**src/rtl/pool_relu.sv**
```systemverilog
// 2x2 stride-2 max pooling fused with ReLU over a conv output map held in DRAM.
// Reads four neighbours per output pixel, writes max(0, a, b, c, d) back to DRAM.
module pool_relu #(
  parameter int DATA_WIDTH = 32,
  parameter int ADDR_WIDTH = 18
) (
  input  logic                  clk,
  input  logic                  rst,
  input  logic                  enable,
  input  logic [5:0]            num_chnls,
  input  logic [5:0]            ofmap_width,
  input  logic [5:0]            ofmap_height,
  input  logic [DATA_WIDTH-1:0] data_in,
  output logic                  dram_en_rd,
  output logic [ADDR_WIDTH-1:0] addr_in,
  output logic                  dram_en_wr,
  output logic [ADDR_WIDTH-1:0] addr_out,
  output logic [DATA_WIDTH-1:0] data_out,
  output logic                  done
);

  typedef enum logic [3:0] {
    IDLE = 4'b0001,
    RD   = 4'b0010,
    WR   = 4'b0100,
    DONE = 4'b1000
  } state_t;

  localparam logic [ADDR_WIDTH-1:0] RD_BASE = ADDR_WIDTH'(18'd131072);
  localparam logic [ADDR_WIDTH-1:0] WR_BASE = ADDR_WIDTH'(18'd196608);

  function automatic logic [DATA_WIDTH-1:0] smax(input logic [DATA_WIDTH-1:0] a,
                                                  input logic [DATA_WIDTH-1:0] b);
    return ($signed(a) > $signed(b)) ? a : b;
  endfunction

  state_t                state, state_nxt;
  logic [1:0]            cnt;
  logic [4:0]            px, py;
  logic [5:0]            chnl;
  logic [5:0]            chnls_smp;
  logic [4:0]            w_half, h_half;
  logic [DATA_WIDTH-1:0] max_val;

  logic                  start_ok;
  logic [4:0]            px_max, py_max;
  logic [5:0]            chnl_max;
  logic                  px_last, py_last, chnl_last, pix_last;
  logic [4:0]            x, y;
  logic [17:0]           rd_ofs, wr_ofs;

  assign start_ok  = (num_chnls != 6'd0) && (ofmap_width >= 6'd2) && (ofmap_height >= 6'd2);
  assign px_max    = w_half - 5'd1;
  assign py_max    = h_half - 5'd1;
  assign chnl_max  = chnls_smp - 6'd1;
  assign px_last   = (px == px_max);
  assign py_last   = (py == py_max);
  assign chnl_last = (chnl == chnl_max);
  assign pix_last  = px_last && py_last && chnl_last;

  // cnt[0] selects the right column, cnt[1] the lower row of the 2x2 window
  assign x      = {px[3:0], cnt[0]};
  assign y      = {py[3:0], cnt[1]};
  assign rd_ofs = {4'd0, chnl[3:0], y, x};
  assign wr_ofs = {4'd0, chnl[3:0], py, px};

  always_ff @(posedge clk or posedge rst) begin
    if (rst) begin
      state <= IDLE;
    end else begin
      state <= state_nxt;
    end
  end

  always_comb begin
    state_nxt = state;
    case (state)
      IDLE: begin
        if (enable) begin
          state_nxt = start_ok ? RD : DONE;
        end else begin
          state_nxt = IDLE;
        end
      end
      RD: begin
        if (cnt == 2'd3) begin
          state_nxt = WR;
        end else begin
          state_nxt = RD;
        end
      end
      WR: begin
        if (pix_last) begin
          state_nxt = DONE;
        end else begin
          state_nxt = RD;
        end
      end
      DONE:    state_nxt = IDLE;
      default: state_nxt = IDLE;
    endcase
  end

  // Parameters are captured only on the start cycle so later input changes cannot disturb a run.
  always_ff @(posedge clk or posedge rst) begin
    if (rst) begin
      cnt       <= 2'd0;
      px        <= 5'd0;
      py        <= 5'd0;
      chnl      <= 6'd0;
      chnls_smp <= 6'd0;
      w_half    <= 5'd0;
      h_half    <= 5'd0;
      max_val   <= '0;
    end else begin
      case (state)
        IDLE: begin
          cnt <= 2'd0;
          if (enable) begin
            chnls_smp <= num_chnls;
            w_half    <= ofmap_width[5:1];
            h_half    <= ofmap_height[5:1];
            px        <= 5'd0;
            py        <= 5'd0;
            chnl      <= 6'd0;
            max_val   <= '0;
          end
        end
        RD: begin
          cnt <= cnt + 2'd1;
          // data_in lags the address by one cycle, so cnt 0 only seeds the ReLU floor
          if (cnt == 2'd0) begin
            max_val <= '0;
          end else begin
            max_val <= smax(max_val, data_in);
          end
        end
        WR: begin
          cnt <= 2'd0;
          if (px_last) begin
            px <= 5'd0;
            if (py_last) begin
              py   <= 5'd0;
              chnl <= chnl_last ? 6'd0 : chnl + 6'd1;
            end else begin
              py <= py + 5'd1;
            end
          end else begin
            px <= px + 5'd1;
          end
        end
        DONE: begin
          cnt <= 2'd0;
        end
        default: begin
          cnt <= 2'd0;
        end
      endcase
    end
  end

  always_comb begin
    dram_en_rd = 1'b0;
    addr_in    = '0;
    dram_en_wr = 1'b0;
    addr_out   = '0;
    data_out   = '0;
    done       = 1'b0;
    case (state)
      RD: begin
        dram_en_rd = 1'b1;
        addr_in    = RD_BASE + ADDR_WIDTH'(rd_ofs);
      end
      WR: begin
        dram_en_wr = 1'b1;
        addr_out   = WR_BASE + ADDR_WIDTH'(wr_ofs);
        data_out   = smax(max_val, data_in);
      end
      DONE:    done = 1'b1;
      default: done = 1'b0;
    endcase
  end

endmodule

```
**config.mk**
```make
export PLATFORM = asap7
export DESIGN_NAME = pool_relu
export DESIGN_NICKNAME = d
export VERILOG_FILES = /design/src/rtl/pool_relu.sv
export SDC_FILE = /design/constraint.sdc
export NUM_CORES = 1
export LEC_CHECK = 0
export BUFFER_PORTS_ARGS = -buffer_cell BUFx4_ASAP7_75t_R
export CAP_MARGIN = 30
export CORE_ASPECT_RATIO = 1.1
export CORE_UTILIZATION = 55
export CORNER = BC
export CTS_BUF_LIST = BUFx16f_ASAP7_75t_R
export DETAILED_ROUTE_END_ITERATION = 10
export GPL_TIMING_DRIVEN = 1
export PLACE_DENSITY = 0.81
export SYNTH_ARGS = -nofsm -noshare
export SYNTH_HDL_FRONTEND = slang
export SYNTH_SLANG_ARGS = --single-unit
export TNS_END_PERCENT = 5
```
**constraint.sdc**
```tcl
# times in ps, capacitances in fF
create_clock -name clk -period 640 [get_ports clk]
set_clock_uncertainty 15 [all_clocks]
set_input_delay 64 -clock clk [delete_from_list [all_inputs] [get_ports clk]]
set_output_delay 64 -clock clk [all_outputs]
set_load 0.5 [all_outputs]
```
**asap7_excerpts/config.mk**
```make
# Some lines of asap7/config.mk
# The design's config.mk overrides what is set with ?=.
export DONT_USE_CELLS          = *x1p*_ASAP7* *xp*_ASAP7*
export DONT_USE_CELLS          += SDF* ICG*
export PLACE_DENSITY ?= 0.60
export MIN_ROUTING_LAYER       ?= M2
export MIN_CLK_ROUTING_LAYER   ?= M4
export MAX_ROUTING_LAYER       ?= M7
```
**asap7_excerpts/tech.lef**
```lef
# Some lines of asap7/lef/asap7_tech_1x_201209.lef
LAYER M2
  TYPE ROUTING ;
  DIRECTION HORIZONTAL ;
  WIDTH 0.018 ;
  PITCH 0.045 0.036 ;
END M2
LAYER M3
  TYPE ROUTING ;
  DIRECTION VERTICAL ;
  PITCH 0.036 ;
  WIDTH 0.018 ;
END M3
LAYER M4
  TYPE ROUTING ;
  DIRECTION HORIZONTAL ;
  PITCH 0.048 ;
  WIDTH 0.024 ;
END M4
LAYER M5
  TYPE ROUTING ;
  DIRECTION VERTICAL ;
  PITCH 0.048 ;
  WIDTH 0.024 ;
END M5
LAYER M6
  TYPE ROUTING ;
  DIRECTION HORIZONTAL ;
  PITCH 0.064 ;
  WIDTH 0.032 ;
END M6
LAYER M7
  TYPE ROUTING ;
  DIRECTION VERTICAL ;
  PITCH 0.064 ;
  WIDTH 0.032 ;
  TYPE ROUTING ;
  DIRECTION VERTICAL ;
END M7
# Some lines of asap7/lef/asap7sc7p5t_28_R_1x_220121a.lef
SITE asap7sc7p5t
  CLASS CORE ;
  SIZE 0.054 BY 0.270 ;
END asap7sc7p5t
```
**asap7_excerpts/setRC.tcl**
```tcl
# Some lines of asap7/setRC.tcl
# kohm/um and fF/um, for estimates until the routed wires are extracted.
set_layer_rc -layer M2 -resistance 4.62311E-02 -capacitance 1.84542E-01
set_layer_rc -layer M3 -resistance 3.63251E-02 -capacitance 1.53955E-01
set_layer_rc -layer M4 -resistance 2.03083E-02 -capacitance 1.89434E-01
set_layer_rc -layer M5 -resistance 1.93005E-02 -capacitance 1.71593E-01
set_layer_rc -layer M6 -resistance 1.18619E-02 -capacitance 1.76146E-01
set_layer_rc -layer M7 -resistance 1.25311E-02 -capacitance 1.47030E-01
set_wire_rc -signal -resistance 3.23151E-02 -capacitance 1.73323E-01
set_wire_rc -clock -resistance 5.13971E-02 -capacitance 1.44549E-01
```
**asap7_excerpts/cells.lib**
```liberty
/* Parts of the Liberty data used for synthesis and timing (excerpt, values as in the source). It
   holds, for a selection of cell families, the type with the most total area after synthesis of the
   first run. Some cells of the worst setup path after layout of the first run are included. Some of
   that path's arcs have their delay table, with only the index points near the path's slews and
   loads. Where several tables fit an arc's edges, the slowest sets its delay; tables that set no
   delay on this path are left out. All files have the units and conditions of the first. Other
   cells, attributes and tables are omitted. */
/* asap7/lib/NLDM/asap7sc7p5t_AO_RVT_FF_nldm_211120.lib.gz */
library (asap7sc7p5t_AO_RVT_FF_nldm_211120) {
  delay_model : table_lookup;
  capacitive_load_unit (1,ff);
  leakage_power_unit : "1pW";
  time_unit : "1ps";
  voltage_unit : "1V";
  input_threshold_pct_fall : 50;
  input_threshold_pct_rise : 50;
  nom_temperature : 0;
  nom_voltage : 0.77;
  output_threshold_pct_fall : 50;
  output_threshold_pct_rise : 50;
  slew_lower_threshold_pct_fall : 10;
  slew_lower_threshold_pct_rise : 10;
  slew_upper_threshold_pct_fall : 90;
  slew_upper_threshold_pct_rise : 90;
  operating_conditions (PVT_0P77V_0C) {
    process : 1;
    temperature : 0;
    voltage : 0.77;
  }
  lu_table_template (delay_template_7x7_x1) {
    variable_1 : input_net_transition;
    variable_2 : total_output_net_capacitance;
  }
  cell (AO21x1_ASAP7_75t_R) {
    area : 0.08748;
    leakage_power () {
      value : 82.0151;
    }
    pin (Y) {
      direction : output;
      function : "(A1 * A2) + (B)";
      max_capacitance : 46.08;
    }
    pin (A1) {
      direction : input;
      capacitance : 0.620008;
    }
    pin (A2) {
      direction : input;
      capacitance : 0.634173;
    }
    pin (B) {
      direction : input;
      capacitance : 0.634463;
    }
  }
  cell (AO22x1_ASAP7_75t_R) {
    area : 0.13122;
    pin (Y) {
      direction : output;
      function : "(A1 * A2) + (B1 * B2)";
      max_capacitance : 46.08;
      timing () {
        related_pin : "B1";
        timing_sense : positive_unate;
        timing_type : combinational;
        when : "(!A1 * A2 * B2)";
        cell_rise (delay_template_7x7_x1) {
          index_1 ("10, 20, 40");
          index_2 ("23.04, 46.08");
          values ( \
            "76.0975, 136.427", \
            "77.8608, 138.187", \
            "80.5824, 140.914" \
          );
        }
      }
    }
    pin (A1) {
      direction : input;
      capacitance : 0.415121;
    }
    pin (A2) {
      direction : input;
      capacitance : 0.451093;
    }
    pin (B1) {
      direction : input;
      capacitance : 0.439486;
    }
    pin (B2) {
      direction : input;
      capacitance : 0.466129;
    }
  }
}
/* asap7/lib/NLDM/asap7sc7p5t_INVBUF_RVT_FF_nldm_220122.lib.gz */
library (asap7sc7p5t_INVBUF_RVT_FF_nldm_211120) {
  lu_table_template (delay_template_7x7_x1) {
    variable_1 : input_net_transition;
    variable_2 : total_output_net_capacitance;
  }
  cell (BUFx4_ASAP7_75t_R) {
    area : 0.10206;
    pin (Y) {
      direction : output;
      function : "A";
      max_capacitance : 184.32;
      timing () {
        related_pin : "A";
        timing_sense : positive_unate;
        timing_type : combinational;
        cell_fall (delay_template_7x7_x1) {
          index_1 ("10, 20");
          index_2 ("2.88, 5.76");
          values ( \
            "20.4529, 23.065", \
            "23.9217, 26.5185" \
          );
        }
      }
    }
    pin (A) {
      direction : input;
      capacitance : 0.581966;
    }
  }
}
/* asap7/lib/NLDM/asap7sc7p5t_OA_RVT_FF_nldm_211120.lib.gz */
library (asap7sc7p5t_OA_RVT_FF_nldm_211120) {
  lu_table_template (delay_template_7x7_x1) {
    variable_1 : input_net_transition;
    variable_2 : total_output_net_capacitance;
  }
  cell (OA211x2_ASAP7_75t_R) {
    area : 0.11664;
    pin (Y) {
      direction : output;
      function : "(A1 * B * C) + (A2 * B * C)";
      max_capacitance : 92.16;
      timing () {
        related_pin : "A2";
        timing_sense : positive_unate;
        timing_type : combinational;
        cell_fall (delay_template_7x7_x1) {
          index_1 ("80, 160, 320");
          index_2 ("1.44, 2.88");
          values ( \
            "40.6716, 43.6046", \
            "52.8442, 56.0481", \
            "70.808, 74.3536" \
          );
        }
      }
    }
    pin (A1) {
      direction : input;
      capacitance : 0.541166;
    }
    pin (A2) {
      direction : input;
      capacitance : 0.570419;
    }
    pin (B) {
      direction : input;
      capacitance : 0.437017;
    }
    pin (C) {
      direction : input;
      capacitance : 0.447261;
    }
  }
}
/* asap7/lib/NLDM/asap7sc7p5t_SIMPLE_RVT_FF_nldm_211120.lib.gz */
library (asap7sc7p5t_SIMPLE_RVT_FF_nldm_250407) {
  lu_table_template (delay_template_7x7) {
    variable_1 : input_net_transition;
    variable_2 : total_output_net_capacitance;
  }
  cell (AND2x2_ASAP7_75t_R) {
    area : 0.08748;
    cell_leakage_power : 91.3895;
    leakage_power () {
      value : 91.3895;
    }
    pin (Y) {
      direction : output;
      function : "(A * B)";
      max_capacitance : 92.16;
    }
    pin (A) {
      direction : input;
      capacitance : 0.565527;
    }
    pin (B) {
      direction : input;
      capacitance : 0.577011;
    }
  }
  cell (NOR2x1_ASAP7_75t_R) {
    area : 0.08748;
    pin (Y) {
      direction : output;
      function : "(!A * !B)";
      max_capacitance : 46.08;
      timing () {
        related_pin : "B";
        timing_sense : negative_unate;
        timing_type : combinational;
        cell_fall (delay_template_7x7) {
          index_1 ("80, 160, 320");
          index_2 ("23.04, 46.08");
          values ( \
            "82.1005, 135.469", \
            "106.142, 161.47", \
            "139.744, 209.659" \
          );
        }
      }
    }
    pin (A) {
      direction : input;
      capacitance : 1.08944;
    }
    pin (B) {
      direction : input;
      capacitance : 1.10419;
    }
  }
  cell (OR4x1_ASAP7_75t_R) {
    area : 0.10206;
    pin (Y) {
      direction : output;
      function : "(A) + (B) + (C) + (D)";
      max_capacitance : 46.08;
      timing () {
        related_pin : "B";
        timing_sense : positive_unate;
        timing_type : combinational;
        cell_fall (delay_template_7x7) {
          index_1 ("5, 10, 20, 40");
          index_2 ("0.72, 1.44, 2.88");
          values ( \
            "23.7375, 26.6206, 31.3224", \
            "24.6858, 27.5613, 32.2623", \
            "26.8262, 29.6945, 34.3977", \
            "30.6761, 33.656, 38.4304" \
          );
        }
      }
    }
    pin (A) {
      direction : input;
      capacitance : 0.65693;
    }
    pin (B) {
      direction : input;
      capacitance : 0.613645;
    }
    pin (C) {
      direction : input;
      capacitance : 0.612334;
    }
    pin (D) {
      direction : input;
      capacitance : 0.630443;
    }
  }
}
/* asap7/lib/NLDM/asap7sc7p5t_SEQ_RVT_FF_nldm_220123.lib */
library (asap7sc7p5t_SEQ_RVT_FF_nldm_220123) {
  lu_table_template (delay_template_7x7) {
    variable_1 : input_net_transition;
    variable_2 : total_output_net_capacitance;
  }
  cell (DFFASRHQNx1_ASAP7_75t_R) {
    area : 0.37908;
    leakage_power () {
      value : 190.671;
    }
    pin (QN) {
      direction : output;
      function : "IQN";
      max_capacitance : 46.08;
      timing () {
        related_pin : "CLK";
        timing_sense : non_unate;
        timing_type : rising_edge;
        cell_fall (delay_template_7x7) {
          index_1 ("5, 10, 20");
          index_2 ("2.88, 5.76");
          values ( \
            "46.7566, 56.3899", \
            "48.2945, 57.9249", \
            "51.0991, 60.73" \
          );
        }
      }
    }
    pin (CLK) {
      direction : input;
      capacitance : 0.503152;
    }
    pin (D) {
      direction : input;
      capacitance : 0.623429;
    }
    pin (RESETN) {
      direction : input;
      capacitance : 0.802909;
    }
    pin (SETN) {
      direction : input;
      capacitance : 1.16446;
    }
    ff (IQN,IQNN) {
      clear : "!SETN";
      clocked_on : "CLK";
      next_state : "!D";
      preset : "!RESETN";
    }
  }
}
```
* Word-level counts from Yosys, hierarchy flattened *
Index checks and enable logic that the tools add are counted.
Widths: inputs -> output; s select.

storage, ports and cells
  register bits = 70
  input bits = 53
  output and inout bits = 71
  word-level logic and storage cells = 72

cells by class
  add/sub/neg operators = 9
  order comparisons = 3
  eq/ne operators = 11
  multiplexer cells = 27
  reductions and logical operators = 13

operator list
  kind                    count
  $mux 32                 4
  $pmux 32 s2             1
  $mux 18                 2
  $gt 32x32->1            1
  $mux 6                  4
  $mux 5                  4
  $pmux 5 s2              2
  $add 17x15->18 const A  1
  $add 18x14->18 const A  1
  $ge 6x2->1 const B      2
  $mux 4                  3
  $pmux 4 s3              1
  $pmux 6 s2              1
  $add 5x1->5 const B     2
  $eq 5x5->1              2
  $sub 5x1->5 const B     2
  $add 6x1->6 const B     1
  $eq 6x6->1              1
  $ne 2x2->1 const B      3
  $reduce_and 2->1        3
  $reduce_bool 6->1       1
  $sub 6x1->6 const B     1
  $eq 4x1->1 const B      1
  $eq 4x2->1 const B      1
  other kinds (12)        18

* Logic depth before layout (Yosys ltp) *
Gate-level depths: netlist of the first run.

  depth after elaboration = 6
  gate-level depth with buffers = 9
  gate-level depth less buffers = 7

* Worst setup path before layout of the first run *
No wires, ideal clock.

  path type = input -> output
  start point = input data_in[27]
  end point = output data_out[0]
  data arrival time = 260.3 ps
  required time = 561.0 ps
  slack = 300.7 ps
  stages = 8
  path buffers = 1
  cells stage by stage = XNOR2x2 OR5x1 OR3x1 NOR2x1 AOI221x1 BUFx3 OA211x2 AO21x1

between the ends
  cells in the longest elaborated chain, start to end = 3

RTL lines
  item          line  text
  from (decl)   13    input logic [DATA_WIDTH-1:0] data_in,
  $gt 32x32->1  34    return ($signed(a) > $signed(b)) ? a : b;
  $mux 32       34
  $mux 32       169   case (state)
  to (decl)     18    output logic [DATA_WIDTH-1:0] data_out,

Every way passes these cells.

* Worst setup path after layout of the first run *
  start point = register max_val[22]
  end point = output data_out[16]

between the ends
  cells in the longest elaborated chain, start to end = 3

RTL lines
  item                    line  text
  from (decl)             43    logic [DATA_WIDTH-1:0] max_val;
  from (signal assigned)  135   max_val <= smax(max_val, data_in);
  $gt 32x32->1            34
  $mux 32                 34
  $mux 32                 169

Every way passes these cells.

* Use of the excerpt's cells after synthesis of the first run *
instances and area
  cell type                      count  area (µm²)
  DFFASRHQNx1                    70     26.536
  AND2x2                         63     5.511
  AO21x1                         49     4.287
  OA211x2                        34     3.966
  NOR2x1                         22     1.925
  OR4x1                          10     1.021
  AO22x1                         5      0.656
  types not in the excerpt (32)  338    33.432
  total                          591    77.332

* Worst setup path after layout of the first run, arc by arc *
Extracted parasitics: loads include the wires, and delays are computed at the effective capacitance, not at the whole load.

launch
  path type = register -> output
  launch clock arrival = 36.7 ps

arc by arc
  cell type    pins       edges         wire delay to the input (ps)  input slew (ps)  load (fF)  arc delay (ps)
  DFFASRHQNx1  CLK -> QN  rise -> fall  0.0                           8.3              4.81       54.0
  XNOR2x1      A -> Y     fall -> fall  0.4                           38.3             1.91       23.5
  OR4x1        B -> Y     fall -> fall  0.1                           16.9             2.04       30.9
  OR5x1        A -> Y     fall -> fall  0.1                           17.1             1.32       30.2
  NOR2x1       B -> Y     fall -> rise  0.1                           14.7             2.56       13.7
  AO22x1       B1 -> Y    rise -> rise  0.2                           19.8             25.35      80.3
  NOR2x1       B -> Y     rise -> fall  2.8                           163.8            24.01      105.7
  OA211x2      A2 -> Y    fall -> fall  5.3                           154.1            0.78       50.5
  BUFx4        A -> Y     fall -> fall  0.1                           12.7             0.67       19.4

end of the path
  data arrival time = 454.1 ps
  required time = 561.0 ps
  slack = 106.9 ps

==> results of run 1 <==
-- critical path: cells and delay by family (launching register included) --
kind                   cells  cell delay [ps]
AND/OR/NAND/NOR            4              181
AO/OA/AOI/OAI              2              131
flip-flops                 1               54
XOR/XNOR                   1               23
buffers and inverters      1               19
-- kinds of logic after synthesis --
logic type	count (synthesis)	share of synthesized area, %
compound gates	189	27.6
xor+xnor	33	6.86
fa+ha+maj	5	0.848
buf+inv	114	8.62
flops	70	34.3
other cells	2	0.113
simple gates	178	21.6
-- Yosys cell counts, types with 6 or more instances --
| master | n | area share [%] |
|---|---|---|
| INVx1 | 67 | 3.8 |
| OA211x2 | 34 | 5.1 |
| OR4x1 | 10 | 1.3 |
| NAND2x1 | 27 | 3.1 |
| AND2x2 | 63 | 7.1 |
| NOR3x1 | 8 | 1.7 |
| OA21x2 | 28 | 3.7 |
| BUFx3 | 6 | 0.68 |
| OAI22x1 | 7 | 1.3 |
| OR3x1 | 13 | 1.5 |
| AO21x1 | 49 | 5.5 |
| XOR2x2 | 11 | 2.3 |
| OAI21x1 | 7 | 1.1 |
| BUFx2 | 38 | 3.6 |
| XNOR2x2 | 21 | 4.4 |
| DFFASRHQNx1 | 70 | 34 |
| AND3x1 | 14 | 1.6 |
| OA22x2 | 6 | 1.1 |
| AO32x1 | 34 | 5.1 |
| NOR2x1 | 22 | 2.5 |
| OR2x2 | 9 | 1.0 |
-- metal layers --
metal | up-vias | share of wire [%] | global-route usage (%)
M7 | - | 0 | 0
M3 | 364 | 53 | 22.5
M2 | 3304 | 34 | 21.8
M6 | 0 | 0 | 0
M1 | 2321 | - | -
M4 | 69 | 9.8 | 2.86
M5 | 0 | 3.4 | 2.89
-- final timing paths --
kind,startpoint,endpoint,depth (start not counted)
setup / recovery,max_val[22]$_DFFE_PP0P_,data_out[16],8
hold / removal,rst,max_val[5]$_DFFE_PP0P_,2
setup reg to reg,state[0]$_DFF_PP1_,max_val[14]$_DFFE_PP0P_,8
hold reg to reg,chnl[5]$_DFFE_PP0P_,chnl[5]$_DFFE_PP0P_,1
max in group asynchronous,rst,state[0]$_DFF_PP1_,3
min in group clk,num_chnls[3],chnls_smp[3]$_DFFE_PP0P_,2
-- layout make-up --
type / instances / area share [%]
Clock buffer: 9 / 3.02
Clock inverter: 6 / 0.320
Inverter: 67 / 3.08
Multi-Input combinational cell: 405 / 46.1
Sequential cell: 70 / 27.8
Tap cell: 90 / 2.75
Tie cell: 75 / 3.43
Timing Repair Buffer: 123 / 13.5
-- state kept, by name (all words and copies together) (netlist names) --
name,cells
chnl,6
chnls_smp,6
cnt,2
h_half,5
max_val,32
px,5
py,5
state,4
w_half,5
-- report_power, final --
group / switching, mW / leakage (nW) / total (mW) / internal, mW
Clock: 0.0718 / 3.08 / 0.201 / 0.130
Combinational: 0.103 / 47.5 / 0.207 / 0.103
Sequential: 0.0349 / 7.38 / 0.189 / 0.154
-- cells in the final DEF, fill, tap and decap left out, types with 3 or more instances in the layout --
master / netlist / layout
MAJx2: 5 / 5
NOR2x1: 22 / 22
AND4x1: 4 / 4
OR5x1: 4 / 4
OAI21x1: 7 / 7
NOR3x1: 8 / 8
XOR2x2: 11 / 11
TIEHIx1: 1 / 70
OR2x2: 9 / 9
BUFx16f: 0 / 9
BUFx3: 6 / 3
NAND2x1: 27 / 27
BUFx4: 0 / 116
AND3x1: 14 / 14
AO22x1: 5 / 5
AOI21x1: 5 / 5
OA21x2: 28 / 28
AND2x2: 63 / 63
OR3x1: 13 / 13
OAI22x1: 7 / 7
AO21x1: 49 / 49
NAND3x1: 3 / 3
XNOR2x2: 21 / 21
OA211x2: 34 / 34
INVx1: 67 / 69
OR4x1: 10 / 10
DFFASRHQNx1: 70 / 70
AO221x1: 5 / 5
OA22x2: 6 / 6
AO32x1: 34 / 34
INVx2: 0 / 4
AOI211x1: 3 / 3
TIELOx1: 1 / 5
==> out/results.tsv, run 1 <==
stage	metric	value	unit
flow_run	max_cap_viol_count	0	
synthesis	synth.ff_latch_count	70	
cts	numCtsBuffers	9	
floorplanning	std_cell_rows	45	
setup_path	cp_dominant_cell_by_count	NOR2x1	
setup_path	worst_path_max_delay_cell	NOR2x1	
cts	post-cts-setup-buffers	0	
setup_path	crit_type	reg -> out	
cts	count_of_hold_fix_buffers_inserted_at_cts	0	
cells_and_area	share_of_post_route_cells_with_drive_strength_above_1	41.9	%
routing	finalWirelength	1.63	mm
synthesis	synthesis.yosys.warnings	1	
cells_and_area	area.sequential	26.5	sq um
hold_path	path_category_of_the_worst_min_delay_check	in -> async	
cts	clock_latency	38	ps
grt	final_global_route_overflow_total	0	
sta	setup_viols_final	0	
setup_path	worst_ep_required_time	561	ps
sta	fin_setup_tns	0	ps
placement	port_buffers	116	
cts	cts.sink_count	70	
cells_and_area	design_area	95.5	sq um
setup_path	r2r_setup_slack	269	ps
sta	layout_min_cycle_time	533	ps
synthesis	dominantRegCellSynth	DFFASRHQNx1	
routing	wl_m2	554	microns
floorplanning	starting_density_of_the_core	56.7	%
grt	global_route_wire_length_before_repair	2.64	mm
synthesis	synthCells	591	
routing	antenna_left	0	
power_and_ir_drop	design_power_total	0.597	mW
routing	detail_route.iter0.violations	97	
cells_and_area	num_antenna_cells	0	
floorplanning	floorplan.die_area	192	sq um
setup_path	timing.critical_path.fanout_max	33	
synthesis	synth.distinct_cells	39	
synthesis	syn_area	77.3	sq um
power_and_ir_drop	ir_drop	2.63	mV
placement	placement.cell_area	92.3	sq um
status	outcome	finished clean	
sta	slew_viol_final	0	
routing	route.m3.wl	855	microns
routing	routed-via-count	6058	
synthesis	ys_async_sr_fraction	100	%
sta	layout_worst_path_cycle_share	83.3	%
grt	grt_pass1_vias	5693	
placement	detailedPlacementHpwl	1.22	mm
routing	route.detailed.vias_per_inst	7.17	
sta	slew_headroom	46.6	%
cts	clock_tree.root_cell	BUFx16f	
sta	maxClockFrequency	1880	MHz
sta	worstMarginPinSlew	171	ps
floorplanning	num_io_pins	124	
setup_path	crit_path_cell_trace	XNOR2x1 > OR4x1 > OR5x1 > NOR2x1 > AO22x1 > NOR2x1 > OA211x2 > BUFx4	
floorplanning	placeableCoreArea	136	sq um
cells_and_area	finalCoreUtilization	70.0	%
cells_and_area	finish.net_count	804	
cts	htree_levels	3	
sta	final_hold_viol_count	0	
power_and_ir_drop	power.leakage	57.9	nW
placement	globalplace.congestion	0.562	
routing	detail_route.wl_per_cell	1.93	microns
placement	dpl_worst_slack	113	ps
routing	m4RoutedLength	159	microns
setup_path	critPathArrivalTime	454	ps
cells_and_area	fillerInstances	739	
cells_and_area	relative_area_change_from_synthesis_to_final_layout	23.5	%
routing	post-route-drc-count	0	
placement	numPlacedInstances	830	
floorplanning	die_w	13.3	microns
setup_path	timing.critical_path.from_type	flip-flop	
setup_path	maximum_cell_stage_delay_along_the_critical_path	106	ps
cts	cts.repair.resized	0	
grt	grt.total_usage	10.3	%
cells_and_area	multi_input_comb_area	44.0	sq um
cts	cts_tree	built	
routing	drt_first_pass_iters	3	
sta	hold-worst-slack	28.4	ps
setup_path	sort_of_element_at_the_end_of_the_critical_path	output port	
cts	maximum_buffer_depth_of_the_clock_tree	2	
cells_and_area	final_cells	845	
sta	grt_setup_unrepaired	false	
floorplanning	dieHeight	14.4	microns
synthesis	postSynthAreaPerCell	0.131	sq um
grt	pin_count_of_the_biggest_net_entering_global_routing	53	
cts	clock_transition_at_path_regs	9	ps
synthesis	synth_sequential_area_ratio	34.3	%
sta	finalWorstSetupSlack	107	ps
power_and_ir_drop	power.density	6250	mW/mm^2
Power figures use the tool's default switching activity.
==> run 2: changes to the inputs <==
Settings changed: ABC_AREA set to 1, CORE_UTILIZATION 55 to 53, PLACE_DENSITY 0.81 to 0.8.
Clock period 640 ps to 470 ps, I/O delays scaled along.
==> out/results.tsv, run 2 <==
stage	metric	value	unit	change
routing	wl_m2	673	microns	+21%
cts	maximum_buffer_depth_of_the_clock_tree	2		unchanged
placement	port_buffers	116		unchanged
cells_and_area	layout_top_registers	max_val: 32 flops, chnl: 6 flops, chnls_smp: 6 flops		
grt	global_route_wire_length_before_repair	3.11	mm	+18%
grt	pin_count_of_the_biggest_net_entering_global_routing	44		-17%
power_and_ir_drop	combPwrFrac	45.1	%	+10 points
power_and_ir_drop	power.leakage	70.0	nW	+21%
routing	route.m3.wl	991	microns	+16%
cells_and_area	layout.cells.most_common	BUFx4		
synthesis	dominantRegCellSynth	DFFASRHQNx1		
synthesis	synth_top_cell_area_share	26.4	%	-7.9 points
cts	cts_tree	built		
power_and_ir_drop	netSwitchingFraction	40.6	%	+5.5 points
floorplanning	starting_density_of_the_core	53.8	%	-2.9 points
floorplanning	dieHeight	16.5	microns	+14%
sta	setup_viols_final	0		unchanged
synthesis	synth.distinct_cells	34		-13%
power_and_ir_drop	design_power_total	1.01	mW	+70%
setup_path	worst-path-buf-inv	3		+2
cells_and_area	largest-register	max_val		
flow_run	max_cap_viol_count	0		unchanged
floorplanning	placeableCoreArea	187	sq um	+37%
routing	post-route-drc-count	0		unchanged
sta	layout_min_cycle_time	410	ps	
synthesis	yosysMostFrequentCell	INVx1		
floorplanning	die_w	15.1	microns	+14%
setup_path	worst_path_max_delay_cell	DFFASRHQNx1		
setup_path	sort_of_element_at_the_end_of_the_critical_path	output port		
power_and_ir_drop	pwr-share-clk	29.3	%	-4.4 points
cells_and_area	finish.net_count	1025		+27%
sta	final_hold_viol_count	0		unchanged
synthesis	synth_largest_area_cell	DFFASRHQNx1		
cells_and_area	largest_reg_flops	32		unchanged
routing	routed-via-count	6925		+14%
setup_path	maximum_cell_stage_delay_along_the_critical_path	57	ps	-49 ps
power_and_ir_drop	power_frac_seq	25.6	%	-6.0 points
synthesis	synthesis.yosys.warnings	1		unchanged
power_and_ir_drop	switchingPower	0.412	mW	+96%
setup_path	crit_path_cell_trace	XOR2x2 > NAND2x2 > NOR2x2 > INVx2 > NOR2x1 > NOR2x1 > OAI21x1 > OAI21x1 > BUFx3 > NOR2x2 > OA21x2 > BUFx4		
cts	htree_levels	3		unchanged
cells_and_area	relative_area_change_from_synthesis_to_final_layout	18.6	%	
synthesis	synth_sequential_area_ratio	26.4	%	-7.9 points
floorplanning	std_cell_rows	53		+18%
setup_path	worst_ep_required_time	408	ps	-153 ps
grt	grt_pass1_vias	6683		+17%
synthesis	synth.ff_latch_count	70		unchanged
cts	clock_transition_at_path_regs	11	ps	+2 ps
cells_and_area	multi_input_comb_area	64.8	sq um	+47%
cts	cts.sink_count	70		unchanged
sta	slew_headroom	53.9	%	+7.3 points
sta	worstMarginPinSlew	148	ps	-23.3 ps
power_and_ir_drop	ir_drop	3.40	mV	+29%
setup_path	critPathArrivalTime	348	ps	-106 ps
routing	detail_route.iter0.violations	85		-12%
cells_and_area	num_antenna_cells	0		unchanged
synthesis	ys_top_cells_by_count	INVx1, NOR2x1, NAND2x1		
cells_and_area	fillerInstances	1039		+41%
floorplanning	floorplan.die_area	249	sq um	+30%
setup_path	path_delay_family	compound AO/OA/AOI/OAI gates		
routing	drt_first_pass_iters	4		+1
power_and_ir_drop	power.density	8500	mW/mm^2	+36%
hold_path	path_category_of_the_worst_min_delay_check	in -> reg		
synthesis	ys_async_sr_fraction	100	%	unchanged
setup_path	timing.critical_path.fanout_max	9		-73%
sta	slew_viol_final	0		unchanged
cts	post-cts-setup-buffers	0		unchanged
routing	routed.top_layer	M5		
synthesis	postSynthAreaPerCell	0.125	sq um	-4.2%
synthesis	syn_area	101	sq um	+30%
sta	layout_worst_path_cycle_share	87.2	%	
routing	antenna_left	0		unchanged
setup_path	timing.critical_path.from_type	flip-flop		
sta	grt_setup_unrepaired	false		
cells_and_area	area.sequential	26.5	sq um	unchanged
grt	grt.total_usage	9.66	%	-0.64 points
synthesis	synthCells	803		+36%
cells_and_area	share_of_post_route_cells_with_drive_strength_above_1	36.9	%	-4.9 points
placement	globalplace.congestion	0.563		+0.12%
cells_and_area	mostFrequentLayoutCells	BUFx4, INVx1, NOR2x1, NAND2x1		
routing	detail_route.wl_per_cell	1.75	microns	-8.9%
cts	numCtsBuffers	9		unchanged
routing	m4RoutedLength	179	microns	+13%
floorplanning	num_io_pins	124		unchanged
cts	clock_latency	39	ps	about the same
cts	count_of_hold_fix_buffers_inserted_at_cts	0		unchanged
routing	finalWirelength	1.90	mm	+17%
grt	final_global_route_overflow_total	0		unchanged
setup_path	crit_type	reg -> out		
synthesis	yosys-top-cells-area	DFFASRHQNx1, NOR2x1, NAND2x1		
sta	maxClockFrequency	2440	MHz	
sta	fin_setup_tns	0	ps	unchanged
cts	clock_tree.root_cell	BUFx16f		
routing	route.detailed.vias_per_inst	6.39		-11%
power_and_ir_drop	internal-power	0.602	mW	+56%
status	outcome	finished clean		
cts	cts.repair.resized	0		unchanged
placement	detailedPlacementHpwl	1.43	mm	+17%
cells_and_area	finalCoreUtilization	63.8	%	-6.2 points
## run 2: final timing paths
check | slack, ps | startpoint | endpoint | depth (start not counted)
max in group asynchronous | 322 | rst | px[4]$_DFFE_PP0P_ | 3
worst min register to register | 34 | cnt[0]$_DFF_PP0_ | cnt[0]$_DFF_PP0_ | 1
min in group asynchronous | 31 | rst | max_val[23]$_DFFE_PP0P_ | 2
worst max register to register | 148 | max_val[18]$_DFFE_PP0P_ | max_val[3]$_DFFE_PP0P_ | 13
worst max-delay path | 60 | max_val[30]$_DFFE_PP0P_ | data_out[2] | 12
worst min-delay path | 12 | ofmap_width[4] | w_half[3]$_DFFE_PP0P_ | 2
## run 2: power by group through the flow
stage | sequential, mW | clock, mW | combinational (mW)
floorplan | 0.256 | 0 | 0.413
global placement | 0.262 | 0 | 0.448
detailed placement | 0.263 | 0 | 0.458
CTS | 0.260 | 0.299 | 0.458
global route | 0.263 | 0.307 | 0.477
finish | 0.260 | 0.297 | 0.458
## run 2: final cells by class
cell class / instances / area share (%)
sequential: 70 / 22.2
inverter: 112 / 4.22
tap: 106 / 2.59
clock inverter: 7 / 0.501
multi-input combinational: 577 / 54.3
tie: 75 / 2.75
timing repair buffer: 127 / 11.0
clock buffer: 9 / 2.42
## run 2: cells by family after synthesis
family,synth area share [%]
simple gates,33.3
buf+inv,9.13
xor+xnor,11.2
compound gates,19.5
fa+ha+maj,0.391
flops,26.4
other cells,0.0869
## run 2: metal layers
layer,global-route usage (%),vias to the layer above
M2,20.4,3764
M4,3.04,69
M3,21.1,331
M1,-,2761
M7,0,-
M6,0,0
M5,2.22,0
## run 2: through the flow
step	hold WS (ps)	worst slack (ps)	area [sq um]	instances
final	12.0	60.0	119	1083
after global routing	11.0	49.5	119	1083
after CTS	10.7	57.3	119	1083
after detailed placement	34.0	99.1	116	1067
after global placement	33.7	100	116	1066
after floorplan	30.9	166	104	876
==> run 3: changes to the inputs <==
Settings changed: RECOVER_POWER set to 50.
==> out/results.tsv, run 3 (synthesis results as in run 2) <==
stage	metric	value	unit	change
floorplanning	floorplan.die_area	249	sq um	unchanged
floorplanning	starting_density_of_the_core	53.8	%	unchanged
floorplanning	placeableCoreArea	187	sq um	unchanged
sta	slew_headroom	13.0	%	-41 points
cells_and_area	largest_reg_flops	32		unchanged
cts	post-cts-setup-buffers	0		unchanged
routing	drt_first_pass_iters	4		unchanged
cells_and_area	layout.cells.most_common	BUFx4		
cts	clock_transition_at_path_regs	11	ps	about the same
sta	layout_worst_path_cycle_share	87.3	%	about the same
sta	layout_min_cycle_time	410	ps	+0.273 ps
setup_path	r2r_setup_slack	129	ps	-19 ps
grt	grt.total_usage	9.66	%	unchanged
power_and_ir_drop	ir_drop	3.40	mV	about the same
setup_path	r2r-end	py[3]$_DFFE_PP0P_		
cells_and_area	fillerInstances	1041		+0.19%
placement	dpl_worst_slack	99.1	ps	unchanged
sta	final_hold_viol_count	0		unchanged
cells_and_area	largest-register	max_val		
placement	globalplace.congestion	0.563		unchanged
cts	cts.sink_count	70		unchanged
cells_and_area	finish.net_count	1025		unchanged
hold_path	instance_count_along_the_most_critical_hold_path	2		unchanged
floorplanning	dieHeight	16.5	microns	unchanged
placement	placement.cell_area	116	sq um	unchanged
placement	detailedPlacementHpwl	1.43	mm	unchanged
setup_path	worst_ep_required_time	408	ps	about the same
sta	slew_viol_final	0		unchanged
floorplanning	num_io_pins	124		unchanged
cts	htree_levels	3		unchanged
setup_path	sort_of_element_at_the_end_of_the_critical_path	output port		
flow_run	max_cap_viol_count	0		unchanged
cts	count_of_hold_fix_buffers_inserted_at_cts	0		unchanged
routing	routed-via-count	6927		+0.029%
cts	maximum_buffer_depth_of_the_clock_tree	2		unchanged
setup_path	critical_path.reg2reg.startpoint	state[1]$_DFF_PP0_		
grt	global_route_wire_length_before_repair	3.11	mm	unchanged
cts	numCtsBuffers	9		unchanged
power_and_ir_drop	power.leakage	69.8	nW	-0.21%
cells_and_area	relative_area_change_from_synthesis_to_final_layout	18.5	%	about the same
status	outcome	finished clean		
cts	clock_tree.root_cell	BUFx16f		
cts	clock_latency	39	ps	about the same
cells_and_area	design_area	119	sq um	about the same
grt	grt_pass1_vias	6683		unchanged
routing	detail_route.wl_per_cell	1.76	microns	about the same
hold_path	timing.hold.worst.start	ofmap_width[4]		
grt	final_global_route_overflow_total	0		unchanged
setup_path	crit_type	reg -> out		
sta	grt_setup_unrepaired	false		
cells_and_area	num_antenna_cells	0		unchanged
routing	antenna_left	0		unchanged
cts	cts.repair.resized	0		unchanged
setup_path	r2r_cells	9		-4
setup_path	timing.critical_path.fanout_max	9		unchanged
routing	post-route-drc-count	0		unchanged
sta	setup_viols_final	0		unchanged
floorplanning	die_w	15.1	microns	unchanged
setup_path	critPathArrivalTime	348	ps	about the same
power_and_ir_drop	power.density	8510	mW/mm^2	about the same
cells_and_area	layout_top_registers	max_val: 32 flops, chnl: 6 flops, chnls_smp: 6 flops		
routing	route.detailed.vias_per_inst	6.40		about the same
cells_and_area	mostFrequentLayoutCells	BUFx4, INVx1, NOR2x1, NAND2x1		
sta	fin_setup_tns	0	ps	unchanged
sta	maxClockFrequency	2440	MHz	about the same
hold_path	path_category_of_the_worst_min_delay_check	in -> reg		
floorplanning	std_cell_rows	53		unchanged
hold_path	worst_hold_path.endpoint	w_half[3]$_DFFE_PP0P_		
placement	numPlacedInstances	1067		unchanged
cells_and_area	final_cells	1083		unchanged
routing	finalWirelength	1.90	mm	about the same
cts	cts_tree	built		
grt	pin_count_of_the_biggest_net_entering_global_routing	44		unchanged
routing	detail_route.iter0.violations	85		unchanged
setup_path	timing.critical_path.from_type	flip-flop		
cells_and_area	share_of_post_route_cells_with_drive_strength_above_1	36.7	%	-0.20 points
placement	port_buffers	116		unchanged
sta	worstMarginPinSlew	278	ps	+131 ps
sta	finalWorstSetupSlack	59.8	ps	-0.273 ps
## run 3: worst max path at each step
stage	start	end	slack [ps]	cells past startpoint
global placement	data_in[30]	data_out[1]	100	13
global route	max_val[30]$_DFFE_PP0P_	data_out[2]	49	12
CTS	max_val[30]$_DFFE_PP0P_	data_out[2]	57	12
floorplan	max_val[14]$_DFFE_PP0P_	data_out[1]	166	10
detailed placement	data_in[30]	data_out[2]	99	13
finish	max_val[30]$_DFFE_PP0P_	data_out[2]	60	12
## run 3: per-layer routing
layer | GRT usage [%] | share of wire [%] | wire, microns
M7 | 0 | 0 | 0
M6 | 0 | 0 | 0
M5 | 2.22 | 2.9 | 56
M4 | 3.04 | 9.3 | 177
M3 | 21.1 | 52 | 991
M2 | 20.4 | 36 | 675
## run 3: power by group
part | leakage (nW) | switching [mW] | internal, mW | total [mW]
Clock | 3.38 | 0.115 | 0.182 | 0.297
Sequential | 7.25 | 0.0494 | 0.211 | 0.260
Combinational | 59.2 | 0.248 | 0.209 | 0.457
Total | 69.8 | 0.412 | 0.602 | 1.01
## run 3: final cells by class
| cell class | count | area [sq um] | share of cell area (%) |
|---|---|---|---|
| Multi-Input combinational cell | 577 | 64.8 | 54.4 |
| Sequential cell | 70 | 26.5 | 22.2 |
| Timing Repair Buffer | 127 | 13.0 | 10.9 |
| Inverter | 112 | 5.00 | 4.19 |
| Tie cell | 75 | 3.28 | 2.75 |
| Tap cell | 106 | 3.09 | 2.59 |
| Clock buffer | 9 | 2.89 | 2.42 |
| Clock inverter | 7 | 0.598 | 0.501 |
## run 3: per-stage QoR
step	power (mW)	utilization [%]	hold WS (ps)
2_1_floorplan	0.669	-	30.9
3_3_place_gp	0.710	61.8	33.7
4_1_cts	1.02	63.8	10.7
3_5_place_dp	0.721	62.0	34.0
5_1_grt	1.05	63.8	11.0
6_report	1.01	63.8	11.9
## run 3: worst max-delay path, cell delays in order (launching register included)
cell         delay, ps
DFFASRHQNx1         57
XOR2x2              33
NAND2x2             15
NOR2x2              14
INVx2               11
NOR2x1              11
NOR2x1              10
OAI21x1             10
OAI21x1             54
BUFx3               40
NOR2x2              12
OA21x2              19
BUFx4               18
